--- src/rtl/pkg_npu_sched.sv ---
// Shared types for the NPU command scheduler: opcodes, FSM states and the default
// WAIT abort limit.
package pkg_npu_sched;

  typedef enum logic [1:0] {
    OP_NOP   = 2'b00,
    OP_OS    = 2'b01,
    OP_INTRA = 2'b10,
    OP_ILL   = 2'b11
  } op_e;

  typedef enum logic [1:0] {
    ST_IDLE,
    ST_ISSUE,
    ST_WAIT,
    ST_GAP
  } state_e;

  localparam int DefTimeout = 4096;

  // Opcodes that launch work on the NPU controller and therefore expect op_done.
  function automatic logic op_is_exec(op_e op);
    return (op == OP_OS) || (op == OP_INTRA);
  endfunction

endpackage

--- src/rtl/npu_cmd_fifo.sv ---
// Command FIFO with exact occupancy; a flush wins over a same-cycle push or pop,
// and pushes while full are silently dropped.
module npu_cmd_fifo #(
  parameter int DEPTH = 4,
  parameter int WIDTH = 18
) (
  input  logic                     clk_i,
  input  logic                     rst_ni,
  input  logic                     push_i,
  input  logic [WIDTH-1:0]         data_i,
  input  logic                     pop_i,
  input  logic                     flush_i,
  output logic [WIDTH-1:0]         data_o,
  output logic                     full_o,
  output logic                     empty_o,
  output logic [$clog2(DEPTH):0]   count_o
);

  localparam int PtrW = $clog2(DEPTH);

  logic [WIDTH-1:0] mem [DEPTH];
  logic [PtrW-1:0]  wr_ptr, rd_ptr;
  logic [PtrW:0]    count;
  logic             push_ok, pop_ok;

  assign full_o  = (count == (PtrW+1)'(DEPTH));
  assign empty_o = (count == '0);
  assign count_o = count;
  assign data_o  = mem[rd_ptr];
  assign push_ok = push_i && !full_o;
  assign pop_ok  = pop_i && !empty_o;

  // NOTE: sequential state uses non-blocking (<=) so every flop samples pre-edge values.
  always_ff @(posedge clk_i or negedge rst_ni) begin
    if (!rst_ni) begin
      wr_ptr <= '0;
      rd_ptr <= '0;
      count  <= '0;
    end else if (flush_i) begin
      wr_ptr <= '0;
      rd_ptr <= '0;
      count  <= '0;
    end else begin
      // DEPTH is a power of two, so pointer overflow is the modulo wrap.
      if (push_ok) wr_ptr <= wr_ptr + PtrW'(1);
      if (pop_ok)  rd_ptr <= rd_ptr + PtrW'(1);
      case ({push_ok, pop_ok})
        2'b10:   count <= count + (PtrW+1)'(1);
        2'b01:   count <= count - (PtrW+1)'(1);
        default: count <= count;
      endcase
    end
  end

  // NOTE: storage has no reset; occupancy alone decides which entries are meaningful.
  always_ff @(posedge clk_i) begin
    if (push_ok && !flush_i) mem[wr_ptr] <= data_i;
  end

endmodule

--- src/rtl/npu_cmd_scheduler.sv ---
// Pops queued commands and hands compute/transfer ops to the NPU controller one at
// a time, waiting for op_done (or a timeout) plus one settle cycle between ops.
module npu_cmd_scheduler
  import pkg_npu_sched::*;
#(
  parameter int DEPTH   = 4,
  parameter int KWidth  = 16,
  parameter int TIMEOUT = DefTimeout
) (
  input  logic                     clk_i,
  input  logic                     rst_ni,
  input  logic                     cmd_valid_i,
  output logic                     cmd_ready_o,
  input  logic [1:0]               cmd_op_i,
  input  logic [KWidth-1:0]        cmd_k_i,
  input  logic                     flush_i,
  output logic                     op_start_o,
  output logic [1:0]               op_type_o,
  output logic [KWidth-1:0]        op_k_o,
  input  logic                     op_done_i,
  output logic                     busy_o,
  output logic [$clog2(DEPTH):0]   fifo_count_o,
  output logic [15:0]              done_cnt_o,
  output logic                     err_o
);

  localparam int CmdW  = 2 + KWidth;
  localparam int WaitW = $clog2(TIMEOUT + 1);

  state_e            state_q, state_d;
  logic [CmdW-1:0]   fifo_head;
  logic              fifo_full, fifo_empty;
  op_e               head_op;
  logic [KWidth-1:0] head_k;
  logic              issue_valid, wait_expire;
  logic [WaitW-1:0]  wait_cnt_q;

  npu_cmd_fifo #(
    .DEPTH (DEPTH),
    .WIDTH (CmdW)
  ) u_fifo (
    .clk_i   (clk_i),
    .rst_ni  (rst_ni),
    .push_i  (cmd_valid_i),
    .data_i  ({cmd_op_i, cmd_k_i}),
    .pop_i   (state_q == ST_ISSUE),
    .flush_i (flush_i),
    .data_o  (fifo_head),
    .full_o  (fifo_full),
    .empty_o (fifo_empty),
    .count_o (fifo_count_o)
  );

  assign head_op     = op_e'(fifo_head[CmdW-1 -: 2]);
  assign head_k      = fifo_head[KWidth-1:0];
  // A flush during IDLE can empty the FIFO under an ISSUE already decided on.
  assign issue_valid = (state_q == ST_ISSUE) && !fifo_empty;
  assign wait_expire = (wait_cnt_q == WaitW'(TIMEOUT - 1));
  assign cmd_ready_o = !fifo_full;
  assign busy_o      = (state_q != ST_IDLE) || !fifo_empty;

  // NOTE: state_d gets a default before the case so no path leaves it unassigned (no latch).
  always_comb begin
    state_d = state_q;
    unique case (state_q)
      ST_IDLE:  if (!fifo_empty) state_d = ST_ISSUE;
      ST_ISSUE: state_d = (issue_valid && op_is_exec(head_op)) ? ST_WAIT : ST_IDLE;
      ST_WAIT:  if (op_done_i || wait_expire) state_d = ST_GAP;
      ST_GAP:   state_d = ST_IDLE;
      default:  state_d = ST_IDLE;
    endcase
  end

  always_ff @(posedge clk_i or negedge rst_ni) begin
    if (!rst_ni) state_q <= ST_IDLE;
    else         state_q <= state_d;
  end

  always_ff @(posedge clk_i or negedge rst_ni) begin
    if (!rst_ni) begin
      op_start_o <= 1'b0;
      op_type_o  <= 2'b00;
      op_k_o     <= '0;
      done_cnt_o <= '0;
      err_o      <= 1'b0;
      wait_cnt_q <= '0;
    end else begin
      op_start_o <= 1'b0;
      if (issue_valid) begin
        if (op_is_exec(head_op)) begin
          op_start_o <= 1'b1;
          op_type_o  <= head_op;
          op_k_o     <= head_k;
        end
        if (head_op == OP_ILL) err_o <= 1'b1;
      end
      // Counter is zeroed on the way into WAIT, then counts WAIT cycles.
      if (state_q == ST_ISSUE)     wait_cnt_q <= '0;
      else if (state_q == ST_WAIT) wait_cnt_q <= wait_cnt_q + WaitW'(1);
      if (state_q == ST_WAIT) begin
        if (op_done_i)        done_cnt_o <= done_cnt_o + 16'd1;
        else if (wait_expire) err_o      <= 1'b1;
      end
    end
  end

endmodule

--- config.mk ---
export PLATFORM = asap7
export DESIGN_NAME = npu_cmd_scheduler
export DESIGN_NICKNAME = d
export VERILOG_FILES = /design/src/rtl/pkg_npu_sched.sv /design/src/rtl/npu_cmd_fifo.sv /design/src/rtl/npu_cmd_scheduler.sv
export SDC_FILE = /design/constraint.sdc
export NUM_CORES = 1
export LEC_CHECK = 0
export BUFFER_PORTS_ARGS = -buffer_cell BUFx2_ASAP7_75t_R
export CORE_MARGIN = 0.5
export CORE_UTILIZATION = 65
export CORNER = WC
export CTS_CLUSTER_DIAMETER = 30
export DETAILED_ROUTE_END_ITERATION = 7
export PLACE_DENSITY = 0.88
export RECOVER_POWER = 25
export SYNTH_ARGS = -nofsm -noshare
export SYNTH_HDL_FRONTEND = slang
export SYNTH_SLANG_ARGS = --single-unit
--- constraint.sdc ---
# times in ps, capacitances in fF
create_clock -name clk_i -period 1395 [get_ports clk_i]
set_input_delay 139.5 -clock clk_i [delete_from_list [all_inputs] [get_ports clk_i]]
set_output_delay 139.5 -clock clk_i [all_outputs]
set_load 1 [all_outputs]
## After elaboration in Yosys (flattened, before gate mapping)

Memory sizes are Yosys's and may differ from the RTL's.
Index checks and enable logic that the tools add are counted.

- Memory bits (read-only): 0
- Bits in registers: 58
- Memories: 1
- Bits in latches: 0
- RAM bits: 72
- Input port bits: 23

Memory list:

| name | words | width | read ports | clocked after Yosys merged registers in | write ports | line | text |
|---|---|---|---|---|---|---|---|
| u_fifo.mem | 4 | 18 | 1 | 0 | 1 | npu_cmd_fifo.sv:21 | `logic [WIDTH-1:0] mem [DEPTH];` |

- Multipliers: 0
- Multiplexer cells: 21
- Bitwise operators: 0
- Order comparisons: 0
- $add $sub $neg: 6
- Reductions and logical operators: 20
- Equal/unequal tests: 12
- Divide/modulo/power cells: 0
- Shifts and indexed selects: 0

Operator list:

| cell | count |
|---|---|
| $mux 13 | 2 |
| $add 16x1->16 const B | 1 |
| $mux 2 | 7 |
| $add 13x1->13 const B | 1 |
| $eq 13x12->1 const B | 1 |
| $eq 2x2->1 const B | 5 |
| $mux 1 | 9 |
| $pmux 2 s4 | 1 |
| $reduce_bool 2->1 | 4 |
| $eq 2x1->1 const B | 3 |
| $pmux 3 s2 | 1 |
| $reduce_and 2->1 | 3 |
| $add 2x1->2 const B | 2 |
| $logic_and 1x1->1 | 4 |
| $ne 2x2->1 const B | 2 |
| $add 3x1->3 const B | 1 |
| $eq 3x3->1 const B | 1 |
| $logic_not 1->1 | 3 |
| $logic_not 3->1 | 1 |
| $logic_or 1x1->1 | 3 |
| $mux 3 | 1 |
| $reduce_bool 3->1 | 1 |
| $sub 3x1->3 const B | 1 |
| $logic_not 2->1 | 1 |

## Longest topological paths before layout

Gate-level depths: netlist (run 1).

- Depth after elaboration: 7
- Gate-level depth with buffers: 8

## By module

From an unflattened synthesis (run 1), not the netlist that was laid out.

- Cells, all modules: 704
- Area, all modules: 92.831 µm²

By module, submodules not included:

| module | cells each | seq. area each (µm²) | instances | area each (µm²) |
|---|---|---|---|---|
| npu_cmd_fifo | 444 | 23.649 | 1 | 55.404 |
| npu_cmd_scheduler | 260 | 19.333 | 1 | 37.427 |

## Worst setup path before layout (run 1)

OpenSTA, ideal clock, no wires.

- Path kind: reg-to-reg
- Start: register u_fifo.rd_ptr[0]
- End: register op_k_o[10]
- Required time: 1360.9 ps
- Cell stages (with the launch flop): 9
- Library setup time: 34.1 ps
- Arrival: 463.1 ps
- Path slack: 897.8 ps
- Cells stage by stage: DFFASRHQNx1 -> INVx1 -> BUFx3 -> AO211x2 -> AO221x1 -> BUFx2 -> BUFx2 -> AO211x2 -> OA21x2

- Word-level cells in the longest chain between the ends: 4
- Elaborated cells between the ends (all ways): 5

Ends and longest elaborated chain:

| item | line | text |
|---|---|---|
| start: declaration | npu_cmd_fifo.sv:22 | `logic [PtrW-1:0] wr_ptr, rd_ptr;` |
| start signal: assignment | npu_cmd_fifo.sv:46 | `if (pop_ok) rd_ptr <= rd_ptr + PtrW'(1);` |
| $mem_v2 4x18 (*) | n/a |  |
| $eq 2x1->1 / $eq 2x2->1 (equally long branches) | pkg_npu_sched.sv:23 | `return (op == OP_OS) \|\| (op == OP_INTRA);` |
| $logic_or 1x1->1 | pkg_npu_sched.sv:23 |  |
| $reduce_and 2->1 (no line) | n/a |  |
| end signal: assignment | npu_cmd_scheduler.sv:93 | `op_k_o <= head_k;` |
| end: declaration | npu_cmd_scheduler.sv:19 | `output logic [KWidth-1:0] op_k_o,` |

Every way passes the cells marked *; elsewhere a longest branch is shown, timed or not.
A chain may end at the register's enable or synchronous reset.

## Worst setup path in the final report (run 1)

- Start: register u_fifo.rd_ptr[1]
- End: register op_k_o[13]

The elaborated chain is that of the path after synthesis.

==> results of run 1 <==
[per-layer routing]
layer  vias to the layer above  routed length [microns]
M4                          65                      174
M5                           0                       45
M6                           0                        0
M7                           -                        0
M2                        3423                      552
M3                         421                      866
M1                        2428                        -
[flip-flops by register name, summed over array words and instances (netlist names)]
register,cells
u_fifo.rd_ptr,2
u_fifo.wr_ptr,2
state_q,2
u_fifo.count_o,3
op_type_o,2
done_cnt_o,16
op_k_o,16
err_o,1
u_fifo.mem,72
wait_cnt_q,13
op_start_o,1
[power groups by stage]
| stage | Sequential (W) | Combinational, W | Clock (W) |
|---|---|---|---|
| floorplan | 0.000143 | 0.0000954 | 0 |
| global placement | 0.000146 | 0.000112 | 0 |
| detailed placement | 0.000147 | 0.000114 | 0 |
| CTS | 0.000145 | 0.000114 | 0.0000864 |
| global route | 0.000147 | 0.000120 | 0.0000894 |
| finish | 0.000145 | 0.000115 | 0.0000859 |
[synth_stat cells (all sizes together) (5+ instances only)]
master     count
AO21         109
INV           93
DFFHQN        72
DFFASRHQN     58
NOR2          55
BUF           48
AND4          31
NAND2         26
OA21          25
OA211         22
AO211         20
XNOR2         19
AND3          15
OR3           14
OR4           14
AND2          13
OAI21         12
OR2            8
OR5            5
[cells by family after synthesis]
| family | count (synthesis) | share of synthesized area [%] |
|---|---|---|
| AO/OA/AOI/OAI | 199 | 23.83 |
| XOR/XNOR | 19 | 3.286 |
| buffers and inverters | 141 | 8.168 |
| flip-flops | 130 | 46.13 |
| other | 1 | 0.04694 |
| AND/OR/NAND/NOR | 185 | 18.54 |
[cell type report]
| cell class | count | area share (%) |
|---|---|---|
| flip-flops and latches | 130 | 40.90 |
| multi-input cells | 403 | 40.48 |
| repair buffers | 73 | 5.105 |
| clock buffers | 28 | 4.537 |
| inverters | 93 | 3.898 |
| well taps | 88 | 2.442 |
| tie cells | 58 | 2.414 |
| clock inverters | 4 | 0.2220 |
[layout by cell type (no fill, tap or decap), types with 15 or more instances in the layout]
cell type      n
AO21x1       109
AND3x1        15
XNOR2x2       18
OA21x2        25
TIEHIx1       58
DFFASRHQNx1   58
BUFx2         75
DFFHQNx1      72
OA211x2       22
AO211x2       20
NAND2x1       26
AND4x1        31
NOR2x1        55
INVx1         94
BUFx10        19
[metrics by stage]
step           instance area, sq um  total power [W]
6_report                      105.1        0.0003454
5_1_grt                       105.1        0.0003564
4_1_cts                       105.1        0.0003456
3_5_place_dp                  100.1        0.0002606
3_3_place_gp                  100.1        0.0002577
2_1_floorplan                 95.67        0.0002384
[worst paths after layout]
check / end / slack, ps / depth (start not counted)
worst max-delay path: op_k_o[13] / 603 / 5
worst min-delay path: u_fifo.count_o[1] / 39 / 2
worst max register to register: op_k_o[13] / 603 / 5
worst min register to register: op_type_o[1] / 87 / 1
max in group asynchronous: op_start_o / 1151 / 2
min in group asynchronous: done_cnt_o[15] / 49 / 1
==> flow_metrics.py, run 1 <==
metrics = {
    "worst_setup_path": {
        "critPathLaunch": "u_fifo.rd_ptr[1]",
        "cp-end-kind": "register",
        "r2r-start": "u_fifo.rd_ptr[1]",
        "cp.required_ps": 1504,
        "cp_slowest_cell": "DFFASRHQNx1",
        "cp_max_fo": 22,
        "crit_arrival_ps": 902,
        "crit_chain": "INVx1 > AO211x2 > AO221x1 > AOI21x1 > OA21x2",
        "cp-start-kind": "register",
        "slowest_delay_ps": 178,
        "crit_type": "register to register",
        "path_buf_inv": 1,
        "crit_family": "compound AO/OA/AOI/OAI gates",
    },
    "min_path": {
        "min-delay-start": "flush_i",
        "hold_path_class": "primary input to register",
    },
    "placed_design": {
        "io_buffers": 63,
        "gp_congestion": 0.5555,
        "dpl.hpwl_microns": 1149,
        "dp_slack_ps": 614.9,
        "dp_cells": 845,
    },
    "grt": {
        "use_m3_pct": 26.71,
        "grt_max_degree": 69,
        "grt.busiest_layer": "M2",
        "grt_pass1_wl_microns": 2679,
        "m2_usage_pct": 27.91,
        "use_m4_pct": 3.038,
        "grt.overflow.total": 0,
        "grt_pass1_vias": 5930,
        "grtUsageTotal_pct": 12.61,
    },
    "sta": {
        "finalWorstSetupSlack_ps": 602.9,
        "setup_viol": 0,
        "finalMaxSlewViolations": 0,
        "fin_setup_tns_ps": 0,
        "rsz0062_at_grt": "no",
        "timing.hold.ws_ps": 38.51,
        "slew_headroom_pct": 19.89,
        "finalCriticalPeriod_ps": 792.1,
        "skew_ps": 7.670,
        "worst_pin_slew_ps": 256.4,
        "finalCritPeriodShare_pct": 56.78,
        "hold_viol_final": 0,
        "max_freq_ghz": 1.262,
    },
    "synth": {
        "yosysTopAreaCell": "DFFASRHQNx1",
        "synth_top_area_share_pct": 23.60,
        "synth_area_sq_um": 93.18,
        "syn_area_per_cell_sq_um": 0.1380,
        "netlist_top_cells_area": "DFFASRHQNx1, DFFHQNx1, AO21x1, NOR2x1, AO211x2",
        "ys.flop_type": "DFFHQNx1",
        "synth_cell_types": 28,
        "syn_inst": 675,
        "ys_warn_count": 1,
        "ys_seq_area_share_pct": 46.13,
        "async_reset_ff_share_pct": 44.62,
        "ys_seq_elements": 130,
    },
    "floorplanning": {
        "rows": 44,
        "core_area_sq_um": 141.1,
        "initial_utilization_pct": 66.02,
        "die_area_sq_um": 168.3,
        "top_level_ports": 64,
        "chipHeight_microns": 12.97,
        "die_w_microns": 12.97,
    },
    "drt": {
        "wl_microns": 1640,
        "vias": 6337,
        "drc": 0,
        "ant_nets": 0,
        "drt_iter0_drc": 142,
        "wl_per_cell_microns": 1.870,
        "viasPerCell": 7.226,
        "drtPass1Iterations": 4,
    },
    "layout": {
        "drive_gt1_share_pct": 26.62,
        "instances_no_fill": 877,
        "antenna_cells": 0,
        "fillers": 653,
        "fin_nets": 799,
        "syn_to_final_growth_pct": 12.78,
        "multi_input_area_sq_um": 42.54,
        "seqCellArea_sq_um": 42.98,
        "utilization_pct": 74.46,
    },
    "power_and_ir_drop": {
        "power_density_nw_per_um2": 3287,
        "p_seq_share_pct": 41.9,
        "swShare_pct": 31.28,
        "power.share.clock_pct": 24.9,
        "switchingPower_w": 0.0001081,
        "vdd_drop_max_v": 0.0009997,
        "p_leak_nw": 1076,
        "p_int_w": 0.0002363,
        "combPwrFrac_pct": 33.2,
    },
    "cts": {
        "cts_resized": 0,
        "clkLatencyLatePin_ps": 123,
        "tritoncts": "done",
        "cts-root-buf": "BUFx4",
        "cts_num_sinks": 130,
        "h-tree-depth": 4,
        "post-cts-setup-buffers": 0,
        "cts_made_buffers": 17,
        "hold_buffers": 0,
        "clockBufferDepth": 2,
        "clkTransAtPathRegs_ps": 21,
    },
    "status": {
        "status": "finished, final reports clean",
    },
    "run": {
        "max_cap_violations": 0,
    },
}
Note: power is estimated with default switching activity, not from simulation.
==> inputs of run 2 (changes only) <==
- CORE_UTILIZATION: 65 -> 60
- PLACE_DENSITY: 0.88 -> 0.82
- clock period: 1395 -> 820 ps (I/O delays scaled with it)
==> run 2 against run 1 <==
Compared with the run above: hold slack lost 31 ps; count of clock-buffer cells in the layout down 3; routed wire length is 3.3% higher; design area is 3.0% higher; global-route usage decreased by 0.52 points; combinational power is 70% higher; sequential power is 70% higher; non-clock buffer count rose by 25; final cell count increased by 3.3%; largest cell class unchanged; critical path type unchanged; highest routed layer unchanged; utilization fell by 4.3 points; flip-flop and latch count stayed put; fmax grew 22%; critical endpoint is now u_fifo.mem[2][6].
==> flow_metrics.py, run 2 (synthesis results as in run 1) <==
metrics = {
    "status": {
        "status": "finished, final reports clean",
    },
    "drt": {
        "top_layer": "M5",
        "m3_length_microns": 876,
        "wl_microns": 1694,
        "wl_per_cell_microns": 1.870,
        "drtPass1Iterations": 4,
        "vias": 6453,
        "wl_m2_microns": 595,
        "ant_nets": 0,
        "drc": 0,
        "viasPerCell": 7.123,
        "drt_iter0_drc": 132,
        "wl_m4_microns": 177,
    },
    "layout": {
        "largest_reg_flops": 72,
        "drive_gt1_share_pct": 29.12,
        "top_regs": "u_fifo.mem (72), done_cnt_o (16), op_k_o (16)",
        "regMostFlops": "u_fifo.mem",
        "utilization_pct": 70.19,
        "final_cell_mix": "AO21x1, BUFx2, INVx1",
        "fin_nets": 824,
        "final_common_cell": "AO21x1",
        "antenna_cells": 0,
        "final_area_sq_um": 108.3,
        "syn_to_final_growth_pct": 16.19,
    },
    "power_and_ir_drop": {
        "vdd_drop_max_v": 0.001819,
        "p_leak_nw": 1133,
        "power_w": 0.0006200,
        "power_density_nw_per_um2": 5727,
    },
    "sta": {
        "setup_viol": 0,
        "fin_setup_tns_ps": 0,
        "skew_ps": 8.462,
        "finalCriticalPeriod_ps": 650.8,
        "max_freq_ghz": 1.537,
        "hold_viol_final": 0,
        "worst_pin_slew_ps": 246.9,
        "finalMaxSlewViolations": 0,
        "finalCritPeriodShare_pct": 79.36,
        "slew_headroom_pct": 22.83,
        "rsz0062_at_grt": "no",
    },
    "worst_setup_path": {
        "cp-start-kind": "register",
        "slowest_delay_ps": 162,
        "cp.required_ps": 933,
        "crit_chain": "NAND2x1 > OA211x2 > AND3x1 > BUFx3 > NOR2x1 > AO21x1",
        "r2r_slack_ps": 169,
        "crit_arrival_ps": 764,
        "cp_slowest_cell": "AND3x1",
        "cp_max_fo": 33,
        "cp-end-kind": "register",
        "crit_type": "register to register",
    },
    "placed_design": {
        "gp_congestion": 0.5604,
        "placed_cell_area_sq_um": 100.5,
        "dpl.hpwl_microns": 1178,
        "io_buffers": 63,
    },
    "grt": {
        "grt_pass1_wl_microns": 2795,
        "grt.overflow.total": 0,
        "grt_pass1_vias": 5991,
        "grt_max_degree": 68,
        "grtUsageTotal_pct": 12.09,
    },
    "cts": {
        "cts_made_buffers": 17,
        "tritoncts": "done",
        "h-tree-depth": 4,
        "clockBufferDepth": 2,
        "post-cts-setup-buffers": 0,
        "cts-root-buf": "BUFx4",
        "cts_num_sinks": 130,
        "clkLatencyLatePin_ps": 124,
        "clkTransAtPathRegs_ps": 22,
    },
    "floorplanning": {
        "rows": 46,
        "chipHeight_microns": 13.46,
        "top_level_ports": 64,
        "die_w_microns": 13.46,
        "core_area_sq_um": 154.3,
        "die_area_sq_um": 181.2,
        "initial_utilization_pct": 60.41,
    },
    "run": {
        "max_cap_violations": 0,
    },
    "min_path": {
        "hold_path_class": "primary input to register",
    },
}
-- run 2: metrics by stage --
| step | setup WS [ps] | hold WS [ps] | std cells |
|---|---|---|---|
| after floorplan | 322.8 | 53.75 | 732 |
| after global placement | 208.6 | 86.61 | 852 |
| after detailed placement | 190.6 | 90.10 | 852 |
| after CTS | 181.9 | 3.876 | 906 |
| after global routing | 151.4 | 1.251 | 906 |
| final | 169.2 | 7.905 | 906 |
-- run 2: cell type report --
type | count | area, sq um
flip-flops and latches | 130 | 42.98
repair buffers | 98 | 7.217
multi-input cells | 403 | 42.54
inverters | 93 | 4.097
clock inverters | 7 | 0.6415
tie cells | 58 | 2.537
fillers | 765 | 45.99
clock buffers | 25 | 5.570
well taps | 92 | 2.683
-- run 2: path summary, 6_finish.rpt --
check	startpoint	to	cells after the start
min in group asynchronous	rst_ni	done_cnt_o[14]	3
max in group asynchronous	rst_ni	op_k_o[9]	3
min	op_done_i	err_o	3
max reg2reg	u_fifo.count_o[1]	u_fifo.mem[2][6]	6
max	u_fifo.count_o[1]	u_fifo.mem[2][6]	6
min reg2reg	wait_cnt_q[11]	wait_cnt_q[11]	1
-- run 2: power breakdown --
group          total (W)  leakage [nW]  switching [W]  internal (W)
sequential      0.000246           347      0.0000335      0.000212
combinational   0.000196           658      0.0000951      0.000100
clock           0.000178           128      0.0000618      0.000116
total           0.000620          1130       0.000190      0.000428
-- run 2: metal layers --
metal,track usage [%],up-vias
M1,-,2478
M2,27.15,3477
M3,24.98,437
M4,3.290,61
M5,3.614,0
M6,0,0
M7,0,-
-- run 2: critical path: cells and delay by family (launching register included) --
| family | cells | cell delay (ps) |
|---|---|---|
| DFF | 1 | 123 |
| and+or+nand+nor | 3 | 244 |
| buffers and inverters | 1 | 99 |
| AOI/OAI and AO/OA | 2 | 161 |
-- run 2: what timing repair did --
item | 4_1_cts | 5_1_grt
endpoints found under the hold margin | 65 | 0
gates resized for setup | 0 | 0
hold buffers | 22 | 0
==> inputs of run 3 (changes only) <==
- clock period: 820 -> 632 ps (I/O delays scaled with it)
==> run 3 against run 2 <==
Compared with the run above: utilization rose by 1.4 points; non-clock buffer count is 24 higher; final cell count rose by 2.6%; power increased by 32%; hold slack worse by 1.1 ps; worst setup slack worse by 100 ps; highest routed layer unchanged.
==> flow_metrics.py, run 3 (synthesis results as in run 1) <==
metrics = {
    "status": {
        "status": "finished, final reports clean",
    },
    "worst_setup_path": {
        "cp_slowest_cell": "DFFASRHQNx1",
        "cp-end-kind": "register",
        "timing.rr.end": "op_k_o[12]",
        "cp.required_ps": 720,
        "crit_end": "op_k_o[12]",
        "slowest_delay_ps": 117,
        "critical_path.most_common_cell": "AO211x2",
        "crit_arrival_ps": 654,
        "crit_family": "compound AO/OA/AOI/OAI gates",
        "r2r_slack_ps": 66,
        "crit_chain": "INVx1 > AO211x2 > AO221x1 > BUFx2 > AO211x2 > OA21x2",
        "cp_max_fo": 16,
        "rr_worst_depth": 6,
        "r2r-start": "u_fifo.rd_ptr[0]",
        "cp.depth": 6,
        "path_buf_inv": 2,
        "critPathLaunch": "u_fifo.rd_ptr[0]",
        "crit_type": "register to register",
        "cp-start-kind": "register",
    },
    "power_and_ir_drop": {
        "power_w": 0.0008167,
        "p_leak_nw": 1172,
        "power.share.clock_pct": 29.3,
        "switchingPower_w": 0.0002474,
        "combPwrFrac_pct": 31.8,
        "swShare_pct": 30.30,
        "power_density_nw_per_um2": 7401,
        "p_seq_share_pct": 39.0,
        "vdd_drop_max_v": 0.002422,
        "p_int_w": 0.0005681,
    },
    "layout": {
        "regMostFlops": "u_fifo.mem",
        "largest_reg_flops": 72,
        "final_common_cell": "BUFx2",
        "syn_to_final_growth_pct": 18.43,
        "fillers": 754,
        "fin_nets": 848,
        "instances_no_fill": 930,
        "top_regs": "u_fifo.mem (72), done_cnt_o (16), op_k_o (16)",
        "final_area_sq_um": 110.4,
        "antenna_cells": 0,
        "final_cell_mix": "BUFx2, AO21x1, INVx1",
        "drive_gt1_share_pct": 31.15,
    },
    "cts": {
        "cts_num_sinks": 130,
        "tritoncts": "done",
        "clkTransAtPathRegs_ps": 22,
        "clkLatencyLatePin_ps": 123,
        "cts_made_buffers": 17,
        "h-tree-depth": 4,
        "cts-root-buf": "BUFx4",
        "clockBufferDepth": 2,
    },
    "sta": {
        "fin_setup_tns_ps": 0,
        "finalCriticalPeriod_ps": 565.5,
        "rsz0062_at_grt": "no",
        "finalCritPeriodShare_pct": 89.48,
        "worst_pin_slew_ps": 262.1,
        "finalMaxSlewViolations": 0,
        "skew_ps": 7.972,
        "max_freq_ghz": 1.768,
        "hold_viol_final": 0,
        "slew_headroom_pct": 18.10,
        "setup_viol": 0,
    },
    "floorplanning": {
        "core_area_sq_um": 154.3,
        "initial_utilization_pct": 60.41,
        "die_area_sq_um": 181.2,
        "top_level_ports": 64,
        "chipHeight_microns": 13.46,
        "die_w_microns": 13.46,
        "rows": 46,
    },
    "placed_design": {
        "dp_cells": 861,
        "dpl.hpwl_microns": 1191,
        "io_buffers": 63,
        "gp_congestion": 0.5786,
        "placed_cell_area_sq_um": 101.2,
    },
    "drt": {
        "drc": 0,
        "drt_iter0_drc": 146,
        "wl_microns": 1726,
        "drtPass1Iterations": 4,
        "ant_nets": 0,
        "viasPerCell": 7.065,
        "vias": 6570,
        "wl_per_cell_microns": 1.856,
    },
    "grt": {
        "grt_max_degree": 40,
        "grt_pass1_vias": 5957,
        "grt_pass1_wl_microns": 2774,
        "grt.overflow.total": 0,
        "grtUsageTotal_pct": 12.09,
    },
    "min_path": {
        "hold_path_class": "primary input to register",
    },
    "run": {
        "max_cap_violations": 0,
    },
}
-- run 3: cell count changes in the layout (fill, tap and decap cells not counted), sizes merged --
| cell | previous run | this run |
|---|---|---|
| BUF | 123 | 148 |
| INV | 100 | 99 |
-- run 3: final cells by class --
type	count	area (sq um)	area share [%]
tap	92	2.683	2.431
clock buffer	26	5.963	5.404
multi-input combinational	403	42.54	38.55
inverter	93	4.097	3.713
timing repair buffer	122	9.040	8.191
clock inverter	6	0.5103	0.4624
sequential	130	42.98	38.95
tie	58	2.537	2.299
-- run 3: timing repair --
item,4_1_cts,5_1_grt
hold endpoints to repair,107,20
setup buffers,0,0
setup endpoints to repair,0,0
hold buffers,24,13
-- run 3: power groups by stage --
stage          clock (W)  sequential [W]  combinational, W
6_report        0.000239        0.000318          0.000259
5_1_grt         0.000247        0.000322          0.000273
4_1_cts         0.000241        0.000318          0.000258
3_5_place_dp           0        0.000322          0.000255
3_3_place_gp           0        0.000321          0.000250
2_1_floorplan          0        0.000315          0.000210
-- run 3: worst min path at each step --
stage	end	slack [ps]	from	cells past startpoint
6_report	u_fifo.mem[1][1]	7	cmd_k_i[1]	3
5_1_grt	u_fifo.mem[1][1]	0.2	cmd_k_i[1]	3
4_1_cts	u_fifo.mem[2][5]	1	cmd_k_i[5]	3
3_5_place_dp	wait_cnt_q[11]	89	wait_cnt_q[11]	1
3_3_place_gp	op_type_o[1]	87	op_type_o[1]	1
2_1_floorplan	done_cnt_o[0]	35	rst_ni	0
-- run 3: worst min-delay path, stage by stage --
cell and delay (ps):
BUFx2 23, BUFx2 32, AO21x1 32
-- run 3: stage by stage --
stage | setup WS (ps) | hold WS (ps) | util (%)
after floorplan | 134.8 | 34.95 | -
after global placement | 90.19 | 87.07 | 65.60
after detailed placement | 73.41 | 89.15 | 65.60
after CTS | 67.63 | 1.124 | 70.98
after global routing | 51.06 | 0.2135 | 71.54
final | 66.46 | 6.785 | 71.54
-- run 3: routing by layer --
metal	global-route usage (%)	wire, microns	vias up
M1	-	-	2525
M2	26.59	599	3569
M3	25.31	908	406
M4	3.423	167	70
M5	3.707	49	0
M6	0	0	0
M7	0	0	-
